==> config.mk <==
export PLATFORM = asap7
export DESIGN_NAME = shift_normalizer
export DESIGN_NICKNAME = d
export VERILOG_FILES = /design/src/rtl/shift_normalizer_pkg.sv /design/src/rtl/shift_normalizer_norm_stage.sv /design/src/rtl/shift_normalizer.sv
export SDC_FILE = /design/constraint.sdc
export NUM_CORES = 1
export LEC_CHECK = 0
export BUFFER_PORTS_ARGS = -buffer_cell BUFx4_ASAP7_75t_R
export CAP_MARGIN = 30
export CELL_PAD_IN_SITES_DETAIL_PLACEMENT = 1
export CELL_PAD_IN_SITES_GLOBAL_PLACEMENT = 1
export CORE_MARGIN = 1
export CORE_UTILIZATION = 42
export CORNER = TC
export CTS_CLUSTER_DIAMETER = 40
export DETAILED_ROUTE_END_ITERATION = 10
export PLACE_DENSITY = 0.76
export SLEW_MARGIN = 20
export SYNTH_ARGS = -nofsm -noshare
export SYNTH_HDL_FRONTEND = slang
export SYNTH_SLANG_ARGS = --single-unit
==> constraint.sdc <==
# times in ps, capacitances in fF
create_clock -name clk_in -period 245 [get_ports clk_in]
set_input_delay 49 -clock clk_in [delete_from_list [all_inputs] [get_ports clk_in]]
set_output_delay 49 -clock clk_in [all_outputs]
set_load 5 [all_outputs]
==> src/rtl/shift_normalizer_pkg.sv <==
// Shared types and constants for the shift normalizer.
package shift_normalizer_pkg;

  typedef enum logic [1:0] {IDLE, RUN, DONE} norm_state_t;

  localparam logic MODE_LEFT  = 1'b0;
  localparam logic MODE_RIGHT = 1'b1;

endpackage

==> src/rtl/shift_normalizer_norm_stage.sv <==
// One search stage: if the top 'width_in' bits are all zero, shift them out.
module norm_stage #(
  parameter  int D_SIZE = 8,
  localparam int W_SIZE = $clog2(D_SIZE) + 1
) (
  input  logic [D_SIZE-1:0] val_in,
  input  logic [W_SIZE-1:0] width_in,
  output logic [D_SIZE-1:0] val_out,
  output logic              hit_out
);

  logic [D_SIZE-1:0] w_mask;

  // Mask selects the top 'width_in' bits of the working value.
  assign w_mask  = ~({D_SIZE{1'b1}} >> width_in);
  assign hit_out = ~|(val_in & w_mask);
  assign val_out = hit_out ? (val_in << width_in) : val_in;

endmodule

==> src/rtl/shift_normalizer.sv <==
// Iterative normalizer: binary search for the leading (left mode) or trailing
// (right mode) set bit, one stage per cycle, returning value and shift count.
// Right mode reuses the left-mode datapath by bit-reversing in and out.
module shift_normalizer
  import shift_normalizer_pkg::*;
#(
  parameter  int D_SIZE = 8,
  localparam int S_SIZE = $clog2(D_SIZE)
) (
  input  logic              clk_in,
  input  logic              rst_in,
  input  logic              valid_in,
  output logic              ready_out,
  input  logic [D_SIZE-1:0] x_in,
  input  logic              mode_in,
  output logic              valid_out,
  input  logic              ready_in,
  output logic [D_SIZE-1:0] y_out,
  output logic [S_SIZE-1:0] s_out,
  output logic              zf_out
);

  norm_state_t       r_state, w_state_nxt;
  logic [D_SIZE-1:0] r_work;
  logic [S_SIZE-1:0] r_k, r_cnt, w_cnt_nxt;
  logic              r_mode, r_zero;
  logic [D_SIZE-1:0] w_x_rev, w_stage_val, w_fin_rev;
  logic [S_SIZE:0]   w_width;
  logic              w_hit, w_accept;

  assign w_accept = (r_state == IDLE) && valid_in && ready_out;

  // Bit reversal of the operand on capture and of the final value on output.
  for (genvar i = 0; i < D_SIZE; i++) begin : g_rev
    assign w_x_rev[i]   = x_in[D_SIZE-1-i];
    assign w_fin_rev[i] = w_stage_val[D_SIZE-1-i];
  end

  // Stage width 2**k comes from the registered index, so one stage suffices.
  assign w_width   = {{S_SIZE{1'b0}}, 1'b1} << r_k;
  assign w_cnt_nxt = r_cnt | (w_hit ? (S_SIZE'(1) << r_k) : '0);

  norm_stage #(.D_SIZE(D_SIZE)) u_stage (
    .val_in   (r_work),
    .width_in (w_width),
    .val_out  (w_stage_val),
    .hit_out  (w_hit)
  );

  // State register.
  always_ff @(posedge clk_in) begin
    if (rst_in) r_state <= IDLE;
    else        r_state <= w_state_nxt;
  end

  // Next-state decode.
  always_comb begin
    w_state_nxt = r_state;
    case (r_state)
      IDLE:    if (w_accept) w_state_nxt = RUN;
      RUN:     if (r_k == '0) w_state_nxt = DONE;
      DONE:    if (ready_in) w_state_nxt = IDLE;
      default: w_state_nxt = IDLE;
    endcase
  end

  // Datapath and registered outputs; results load as the last stage resolves.
  always_ff @(posedge clk_in) begin
    if (rst_in) begin
      ready_out <= 1'b1;
      valid_out <= 1'b0;
      y_out     <= '0;
      s_out     <= '0;
      zf_out    <= 1'b0;
      r_work    <= '0;
      r_k       <= '0;
      r_cnt     <= '0;
      r_mode    <= MODE_LEFT;
      r_zero    <= 1'b0;
    end else begin
      case (r_state)
        IDLE: if (w_accept) begin
          r_work    <= (mode_in == MODE_RIGHT) ? w_x_rev : x_in;
          r_mode    <= mode_in;
          r_zero    <= (x_in == '0);
          r_cnt     <= '0;
          r_k       <= S_SIZE'(S_SIZE - 1);
          ready_out <= 1'b0;
        end
        RUN: begin
          r_work <= w_stage_val;
          r_cnt  <= w_cnt_nxt;
          r_k    <= r_k - 1'b1;
          if (r_k == '0) begin
            valid_out <= 1'b1;
            y_out     <= (r_mode == MODE_RIGHT) ? w_fin_rev : w_stage_val;
            s_out     <= w_cnt_nxt;
            zf_out    <= r_zero;
          end
        end
        DONE: if (ready_in) begin
          valid_out <= 1'b0;
          ready_out <= 1'b1;
        end
        default: ;
      endcase
    end
  end

endmodule
-- After elaboration in Yosys (flattened, before gate mapping)
Index checks and enable logic that the tools add are counted.
- input bits: 13
- output and inout bits: 14
- ROM bits: 0
- memories kept: 0
- bits in latches: 0
- logic and storage cells: 59
- register bits: 32
- bits in writable memories: 0
- bitwise logic cells: 3
- $mul: 0
- multiplexer cells: 20
- $add $sub $neg: 1
- $lt $le $gt $ge: 0
- shifts and indexed selects: 4
- equal/unequal tests: 5
- divide/modulo/power cells: 0
- reduce and logical (&&, ||, !) cells: 15
- operators with widths (operator ; count):
    8-bit 2-to-1 mux ; 4
    8-bit one-hot mux with 2 select lines ; 1
    3-bit one-hot mux with 2 select lines ; 2
    3-bit 2-to-1 mux ; 3
    3-bit AND reduction ; 3
    8-bit AND ; 1
    8-bit logical NOT ; 1
    8-bit NOT ; 1
    8-bit OR reduction ; 1
    8-bit by 4-bit left shift with 8-bit output ; 1
    8-bit by 4-bit right shift with 8-bit output, first input constant ; 1
    2-bit 2-to-1 mux ; 3
    2-bit inequality test, second input constant ; 3
    2-bit one-hot mux with 3 select lines ; 1
    2-bit AND reduction ; 3
    2-bit nonzero test ; 3
    1-bit 2-to-1 mux ; 4
    1-bit one-hot mux with 2 select lines ; 2
    1-bit by 3-bit left shift with 4-bit output, first input constant ; 1
    3-bit logical NOT ; 1
    3-bit bitwise OR ; 1
    1-bit by 3-bit left shift with 3-bit output, first input constant ; 1
    3-bit by 1-bit subtractor with 3-bit output, second input constant ; 1
    2-bit by 1-bit equality test with 1-bit output, second input constant ; 1
    other kinds (3) ; 4

-- Longest topological paths before layout
Gate-level depths: netlist of run 1.
- depth after elaboration: 8
- gate-level depth with buffers: 7
- gate-level depth less buffers: 5

-- By module
From an unflattened synthesis of run 1, not the netlist that was laid out.
- cell total of the unflattened synthesis: 273
- area total of the unflattened synthesis: 31.420 sq um
- modules (own cells, without submodules) (module ; instances ; cells an instance ; area each (sq um) ; seq. area each (sq um)):
    shift_normalizer ; 1 ; 198 ; 24.203 ; 9.331
    norm_stage ; 1 ; 75 ; 7.217 ; 0.000

-- Least setup slack after synthesis of run 1
No wires, ideal clock.
- kind: register to register
- from: register r_state[0]
- to: register y_out[4]
- clock period less this slack: 270.9 ps
- library setup time: 20.4 ps
- path buffers: 1
- path slack: -25.9 ps
- data arrival time: 250.5 ps
- required time: 224.6 ps
- cell stages (with the launch flop): 7
- path through: DFFHQNx1 INVx1 NAND2x1 OR2x2 BUFx2 AND3x1 AO221x1
- cells in the longest elaborated chain, start to end: 2
- RTL lines (element ; RTL line ; source):
    from (decl) ; shift_normalizer.sv:23 ; norm_state_t r_state, w_state_nxt;
    from (signal assigned) ; shift_normalizer.sv:53 ; else r_state <= w_state_nxt;
    2-bit by 1-bit equality test with 1-bit output ; shift_normalizer.sv:81 ; case (r_state)
    2-bit AND reduction (no source line) ; - ;
    to (signal assigned) ; shift_normalizer.sv:96 ; y_out <= (r_mode == MODE_RIGHT) ? w_fin_rev : w_stage_val;
    to (decl) ; shift_normalizer.sv:18 ; output logic [D_SIZE-1:0] y_out,
Every way passes these cells.
A chain may end at the register's enable or synchronous reset.

-- Final worst setup path of run 1
- from: register r_k[1]
- to: register y_out[2]
- cells in the longest elaborated chain, start to end: 7
- elaborated cells on any way between the ends: 10
- classes of those cells: shift: 3; mux: 2; bitwise: 2; reduce/logical: 3
- RTL lines (element ; RTL line ; source):
    from (decl) ; shift_normalizer.sv:25 ; logic [S_SIZE-1:0] r_k, r_cnt, w_cnt_nxt;
    from (signal assigned) ; shift_normalizer.sv:87 ; r_k <= S_SIZE'(S_SIZE - 1);
    from (signal assigned) ; shift_normalizer.sv:93 ; r_k <= r_k - 1'b1;
    1-bit by 3-bit left shift with 4-bit output ; shift_normalizer.sv:40 ; assign w_width = {{S_SIZE{1'b0}}, 1'b1} << r_k;
    8-bit by 4-bit right shift with 8-bit output ; shift_normalizer_norm_stage.sv:15 ; assign w_mask = ~({D_SIZE{1'b1}} >> width_in);
    8-bit NOT ; shift_normalizer_norm_stage.sv:15 ;
    8-bit AND ; shift_normalizer_norm_stage.sv:16 ; assign hit_out = ~|(val_in & w_mask);
    8-bit OR reduction ; shift_normalizer_norm_stage.sv:16 ;
    8-bit 2-to-1 mux ; shift_normalizer_norm_stage.sv:17 ; assign val_out = hit_out ? (val_in << width_in) : val_in;
    8-bit 2-to-1 mux ; shift_normalizer.sv:96 ;
Parallel ways exist; a longest one is shown, timed or not.

==> impl_summary.log, run 1 <==
INFO  metric design.core.area = approximately 76 µm²
INFO  metric die_area = around 120 µm²
INFO  metric fp.dieH = 10.79 µm
INFO  metric seq_area_frac_synth = 0.2875
INFO  metric synth-async-reset-ratio = 0
INFO  metric synth_warnings = 1
INFO  metric antenna_cells_inserted = 0
INFO  metric report.final.hold_viol_count = 0
INFO  metric rows = 32
INFO  metric h-tree-depth = 2
INFO  metric ioPinCount = 27
INFO  metric detailroute.wirelength.m4 = 48 µm
INFO  metric drt_first_pass_iters = 4
INFO  metric fin_setup_tns = -207.5 ps
INFO  metric fin_util = 0.5367
INFO  metric timing.critical_path.cells = BUFx3, OA21x2, OA221x2, BUFx6f, OA221x2, OR3x1, OA21x2
INFO  metric slew_violations = 0
INFO  metric tritoncts.num_buffers = 5
INFO  metric cts_tree = done
INFO  metric cts.hold.buffers_added = 0
INFO  metric synthTopCellsByArea = DFFHQNx1 29%, OA211x2 5.8%, AO21x1 5.7%
INFO  metric synth_area_per_cell = 0.1220 µm²
INFO  metric synthDominantAreaCellType = DFFHQNx1
INFO  metric power_density = ~17000 nW/µm²
INFO  metric routed-via-count = 2684
INFO  metric max_freq = 3817 MHz
INFO  metric total_power = 0.6699 mW
INFO  metric detailed_place_hpwl = slightly above 600 µm
INFO  metric grt_max_degree = 16
INFO  metric worstSetupPathType = register to register
INFO  metric routed_length_per_placed_instance = 2.033 µm
INFO  metric root_buffer = BUFx2
INFO  metric grt_resource_usage_total = 0.08667
INFO  metric synth-main-ff-cell = DFFHQNx1
INFO  metric via_count_of_the_first_global_routing_pass = 2559
INFO  metric detail_route.drc_violations = 0
INFO  metric iteration_0_drc_markers = 56
INFO  metric worstReg2RegStart = r_k[1]$_SDFFE_PP0P_
INFO  metric setup_ws = -16.95 ps
INFO  metric maxSlewHeadroom = 0.7932
INFO  metric setup_viol_count_final = 19
INFO  metric worst_ep_required_time = roughly 300 ps
INFO  metric startpoint = r_k[1]$_SDFFE_PP0P_
INFO  metric yosys.area.top_type_share = 0.2875
INFO  metric initial_core_util = 0.4294
INFO  metric finalCriticalPeriod = between 200 and 300 ps
INFO  metric ys_top_cells_by_count = 32 x DFFHQNx1, 31 x INVx1, 21 x AO21x1
INFO  metric cp_max_fo = 6
INFO  metric port-buffer-count = 26
INFO  metric wire_length_of_the_first_global_routing_pass = approximately 1300 µm
INFO  metric rsz0062_at_grt = true
INFO  metric worstMarginPinSlew = 66.19 ps
INFO  metric routed_length_on_m3 = 399 µm
INFO  metric route.final.wire_length = 791 µm
INFO  metric multiInputGateArea = 20.12 µm²
INFO  metric areaGrowthSynthToFinish = 24.98%
INFO  metric worst_clock_skew = 4.956 ps
INFO  metric cell_with_the_most_instances_after_synthesis = DFFHQNx1
INFO  metric slowest_stage = DFFHQNx1
INFO  metric syn-instance-count = 266
INFO  metric drt-vias-per-instance = 6.900
INFO  metric die_wd = 10.79 µm
INFO  metric violations_in_the_final_reports = negative setup slack
INFO  metric ys_ff_latch = 32
INFO  metric hp-start = ready_in
INFO  metric worst_hold_path_type = primary input to register
INFO  metric syn-cell-area = 32.46 µm²
INFO  metric max-vdd-ir-drop = 3.097 mV
INFO  metric run_status = complete, but fails checks
INFO  metric total_leakage_power = 38.70 nW
INFO  metric path_clk_slew = 33 ps
INFO  metric drtAntennaViolNets = 0
INFO  metric timing.critical_path.from_type = register
INFO  metric drive_gt1_frac = 0.4554
INFO  metric synth.net_count = 279
INFO  metric wirelength_m2 = 320 µm
INFO  metric clock_latency = 52 ps
INFO  metric worst_ep_arrival_time = 314 ps
INFO  metric place.gp.congestion = 0.5623
INFO  metric design.final.nets = 337
INFO  metric cts_num_sinks = 32
INFO  metric regArea = 9.331 µm²
INFO  metric grt_overflow = 0
INFO  metric max-cap-violations = 0
INFO  metric cts-root-to-sink-buffers = 2
INFO  metric endpoint_kind = register
INFO  metric unique_cell_type_count_in_the_yosys_netlist = 28
INFO  metric critPathMaxStageDelay = 65 ps
INFO  metric fillers = about 550
INFO  metric timing.final.crit_share = 1.069
[layout by cell type, fill, tap and decap left out]
cell	instances
AOI21x1	10
INVx2	2
BUFx6f	6
OR2x2	11
AND5x1	1
AND2x2	8
AO32x1	4
BUFx4	26
AND4x1	7
DFFHQNx1	32
OA211x2	16
NAND2x1	15
OAI21x1	4
BUFx4f	1
AND4x2	1
AND3x1	13
AO21x1	19
BUFx10	1
AO21x2	2
OAI22x1	5
AND2x4	1
INVx3	1
OA221x2	5
AO221x1	6
INVx1	29
BUFx3	40
AO22x1	1
AOI211x1	8
OR5x1	1
AO211x2	3
OR3x1	11
NAND2x2	3
OR4x1	5
NOR2x1	6
OA21x2	15
BUFx2	6
[through the flow]
stage / setup WS [ps] / cells / hold slack [ps] / instance area, µm²
5_1_grt: -22.21 / 389 / 20.98 / 40.56
4_1_cts: -14.88 / 388 / 23.95 / 40.37
3_3_place_gp: -18.94 / 373 / 58.08 / 38.56
2_1_floorplan: -15.56 / 266 / 56.38 / 32.64
3_5_place_dp: -24.91 / 373 / 58.09 / 38.56
6_report: -16.95 / 389 / 24.99 / 40.56
[cell type report]
type	count	area share
tap	64	0.04601
timing repair buffer	73	0.1761
inverter	31	0.03415
sequential	32	0.2301
clock inverter	1	0.001797
multi-input combinational	181	0.4960
clock buffer	7	0.01582
[state kept, by name, summed over array words and instances, names as in the netlist]
register,flops
r_cnt,3
r_k,3
r_mode,1
r_state,2
r_work,8
r_zero,1
ready_out,1
s_out,3
valid_out,1
y_out,8
zf_out,1
[worst max-delay path, delay by kind of cell (launching register included)]
kind,cells,cell delay (ps)
AO/OA/AOI/OAI,4,117
flip-flops,1,65
buffers and inverters,2,49
AND/OR/NAND/NOR,1,30
[power breakdown]
part           leakage (nW)  switching [mW]  internal, mW
Combinational          30.8           0.187         0.179
Clock                 0.793          0.0545        0.0434
Sequential             7.14          0.0143         0.191
[per-layer routing]
layer / share of wire / vias to the layer above / track usage
M1: - / 1077 / -
M2: 0.40 / 1465 / 0.1976
M3: 0.50 / 117 / 0.1777
M4: 0.061 / 25 / 0.02246
M5: 0.029 / 0 / 0.02185
M6: 0 / 0 / 0
M7: 0 / - / 0
[kinds of logic (layout without fill, tap and decap cells)]
kind of cell	Yosys count	in the layout	synth area share
DFF	32	32	0.2875
buffers and inverters	53	112	0.1011
AOI/OAI and AO/OA	98	98	0.3801
and+or+nand+nor	83	83	0.2314
[path summary, 6_finish.rpt]
| path | endpoint | cells after the start | slack (ps) |
|---|---|---|---|
| min reg2reg | s_out[0]$_SDFFE_PP0P_ | 1 | 57 |
| max | y_out[2]$_SDFFE_PP0P_ | 7 | -17 |
| min | r_state[1]$_SDFFE_PP0P_ | 3 | 25 |
| max reg2reg | y_out[2]$_SDFFE_PP0P_ | 7 | -17 |
[repair_timing]
item | 4_1_cts | 5_1_grt
pin swaps | 11 | 3
resized for setup | 7 | 3
endpoints found under the hold margin | 0 | 0
endpoints found under the setup margin | 21 | 21
setup buffers | 7 | 1
Note: power is estimated with default switching activity, not from simulation.
==> inputs of run 2 (changes only) <==
--- a/config.mk
+++ b/config.mk
@@ -15,6 +15,7 @@
 export CTS_CLUSTER_DIAMETER = 40
 export DETAILED_ROUTE_END_ITERATION = 10
 export PLACE_DENSITY = 0.76
+export RECOVER_POWER = 50
 export SLEW_MARGIN = 20
 export SYNTH_ARGS = -nofsm -noshare
 export SYNTH_HDL_FRONTEND = slang
==> run 2 against run 1 <==
The run still ends with negative setup slack unresolved. Sequential cell count unchanged. Clock skew shrank 0.094 ps. First-iteration DRC count unchanged. Count of clock-buffer cells in the layout is the same. Global-route usage is the same. Critical path depth is the same. Worst setup slack gained 0.34 ps.
==> impl_summary.log, run 2 (synthesis gave the netlist of run 1 again) <==
INFO  metric run_status = complete, but fails checks (unchanged)
INFO  metric violations_in_the_final_reports = negative setup slack (unchanged)
INFO  metric cts.hold.buffers_added = 0 (unchanged)
INFO  metric die_wd = 10.79 µm (unchanged)
INFO  metric dp_cells = 373 (unchanged)
INFO  metric cts_num_sinks = 32 (unchanged)
INFO  metric die_area = 116.4 µm² (unchanged)
INFO  metric mostFrequentLayoutCells = 39 x BUFx3, 32 x DFFHQNx1, 29 x INVx1 (was 40 x BUFx3, 32 x DFFHQNx1, 29 x INVx1)
INFO  metric path_clk_slew = 33 ps (about the same)
INFO  metric layout_commonest_cell = BUFx3 (unchanged)
INFO  metric worst_ep_required_time = 297 ps (about the same)
INFO  metric rows = 32 (unchanged)
INFO  metric initial_core_util = 0.4294 (unchanged)
INFO  metric max-vdd-ir-drop = 3.090 mV (was 3.097 mV)
INFO  metric wirelength_m2 = 320 µm (unchanged)
INFO  metric root_buffer = BUFx2 (unchanged)
INFO  metric h-tree-depth = 2 (unchanged)
INFO  metric max_freq = 3822 MHz (was 3817 MHz)
INFO  metric setup_viol_count_final = 19 (unchanged)
INFO  metric post_layout_instance_count_excluding_filler_cells = 389 (unchanged)
INFO  metric antenna_cells_inserted = 0 (unchanged)
INFO  metric power_density = 16500 nW/µm² (was 16520 nW/µm²)
INFO  metric setup_ws = -16.61 ps (was -16.95 ps)
INFO  metric slew_violations = 0 (unchanged)
INFO  metric worst_ep_arrival_time = 313 ps (was 314 ps)
INFO  metric worstReg2RegStart = r_k[1]$_SDFFE_PP0P_ (unchanged)
INFO  metric fillers = 545 (was 546)
INFO  metric grt_overflow = 0 (unchanged)
INFO  metric grt_resource_usage_total = 0.08667 (unchanged)
INFO  metric port-buffer-count = 26 (unchanged)
INFO  metric endpoint_kind = register (unchanged)
INFO  metric post_place_setup_slack = -24.91 ps (unchanged)
INFO  metric clock_latency = 51 ps (was 52 ps)
INFO  metric detailed_place_hpwl = 616.4 µm (unchanged)
INFO  metric worst-r2r-setup-slack = -17 ps (about the same)
INFO  metric route.final.wire_length = 790 µm (was 791 µm)
INFO  metric grt_max_degree = 16 (unchanged)
INFO  metric detail_route.drc_violations = 0 (unchanged)
INFO  metric drt_first_pass_iters = 4 (unchanged)
INFO  metric report.final.hold_viol_count = 0 (unchanged)
INFO  metric r2r_end = y_out[2]$_SDFFE_PP0P_ (unchanged)
INFO  metric ioPinCount = 27 (unchanged)
INFO  metric fp.dieH = 10.79 µm (unchanged)
INFO  metric worstSetupPathType = register to register (unchanged)
INFO  metric drive_gt1_frac = 0.4554 (unchanged)
INFO  metric total_power = 0.6691 mW (was 0.6699 mW)
INFO  metric worstMarginPinSlew = 65.99 ps (was 66.19 ps)
INFO  metric total_leakage_power = 38.65 nW (was 38.70 nW)
INFO  metric cp_max_fo = 6 (unchanged)
INFO  metric finalCriticalPeriod = 261.6 ps (was 262.0 ps)
INFO  metric timing.critical_path.from_type = register (unchanged)
INFO  metric detailroute.wirelength.m4 = 49 µm (was 48 µm)
INFO  metric cts-root-to-sink-buffers = 2 (unchanged)
INFO  metric via_count_of_the_first_global_routing_pass = 2559 (unchanged)
INFO  metric biggestRegsByFlops = r_work x8, y_out x8 (unchanged)
INFO  metric areaGrowthSynthToFinish = 24.93% (was 24.98%)
INFO  metric worst_hold_path_type = primary input to register (unchanged)
INFO  metric hold_slack = 25.08 ps (was 24.99 ps)
INFO  metric routed_length_on_m3 = 397 µm (was 399 µm)
INFO  metric worst_r2r_path_depth = 7 (unchanged)
INFO  metric cts_tree = done (unchanged)
INFO  metric drt-vias-per-instance = 6.810 (was 6.900)
INFO  metric maxSlewHeadroom = 0.7938 (was 0.7932)
INFO  metric design.core.area = 75.58 µm² (unchanged)
INFO  metric iteration_0_drc_markers = 56 (unchanged)
INFO  metric timing.final.crit_share = 1.068 (was 1.069)
INFO  metric drtAntennaViolNets = 0 (unchanged)
INFO  metric worst_setup_path_endpoint = y_out[2]$_SDFFE_PP0P_ (unchanged)
INFO  metric startpoint = r_k[1]$_SDFFE_PP0P_ (unchanged)
INFO  metric design.final.nets = 337 (unchanged)
INFO  metric tritoncts.num_buffers = 5 (unchanged)
INFO  metric place.gp.congestion = 0.5623 (unchanged)
INFO  metric worst_clock_skew = 4.862 ps (was 4.956 ps)
INFO  metric fin_setup_tns = -204.0 ps (was -207.5 ps)
INFO  metric rsz0062_at_grt = true (unchanged)
INFO  metric routed-via-count = 2649 (was 2684)
INFO  metric routed_length_per_placed_instance = 2.031 µm (was 2.033 µm)
INFO  metric max-cap-violations = 0 (unchanged)
INFO  metric wire_length_of_the_first_global_routing_pass = 1254 µm (unchanged)
[run 2: layout make-up]
cell class                 count  area [µm²]  area share
clock buffer                   7      0.6415     0.01582
clock inverter                 1     0.07290    0.001798
inverter                      31       1.385     0.03416
multi-input combinational    181       20.12      0.4962
sequential                    32       9.331      0.2301
tap                           64       1.866     0.04603
timing repair buffer          73       7.130      0.1758
[run 2: worst min-delay path by stage]
stage          cells past startpoint                       to  slack [ps]                  start
2_1_floorplan                      1    s_out[0]$_SDFFE_PP0P_          56  s_out[0]$_SDFFE_PP0P_
3_3_place_gp                       1    s_out[0]$_SDFFE_PP0P_          58  s_out[0]$_SDFFE_PP0P_
3_5_place_dp                       1    y_out[0]$_SDFFE_PP0P_          58  y_out[0]$_SDFFE_PP0P_
4_1_cts                            3  r_state[1]$_SDFFE_PP0P_          24               ready_in
5_1_grt                            3  r_state[1]$_SDFFE_PP0P_          21               ready_in
6_report                           3  r_state[1]$_SDFFE_PP0P_          25               ready_in
[run 2: power by group]
group,leakage [nW],switching [mW],internal (mW)
registers,7.14,0.0143,0.191
logic,30.7,0.187,0.179
clock network,0.793,0.0543,0.0434
total,38.7,0.255,0.414
[run 2: what timing repair did]
item | in CTS | in global routing
setup buffers | 7 | 1
resized for setup | 7 | 3
setup endpoints to repair | 21 | 21
pin swaps | 11 | 3
[run 2: through the flow]
step | area, µm² | utilization
2_1_floorplan | 32.64 | -
3_3_place_gp | 38.56 | 0.5102
3_5_place_dp | 38.56 | 0.5102
4_1_cts | 40.37 | 0.5341
5_1_grt | 40.55 | 0.5365
6_report | 40.55 | 0.5365
[run 2: metal layers]
metal / share of wire / up-vias / GRT usage
M3: 0.50 / 104 / 0.1777
M2: 0.41 / 1443 / 0.1976
M1: - / 1077 / -
M5: 0.029 / 0 / 0.02185
M4: 0.062 / 25 / 0.02246
M6: 0 / 0 / 0
M7: 0 / - / 0
[run 2: critical path: stages, from the launching register on]
cell and delay [ps]:
DFFHQNx1 65, BUFx3 25, OA21x2 17, OA221x2 40
BUFx6f 24, OA221x2 36, OR3x1 30, OA21x2 24
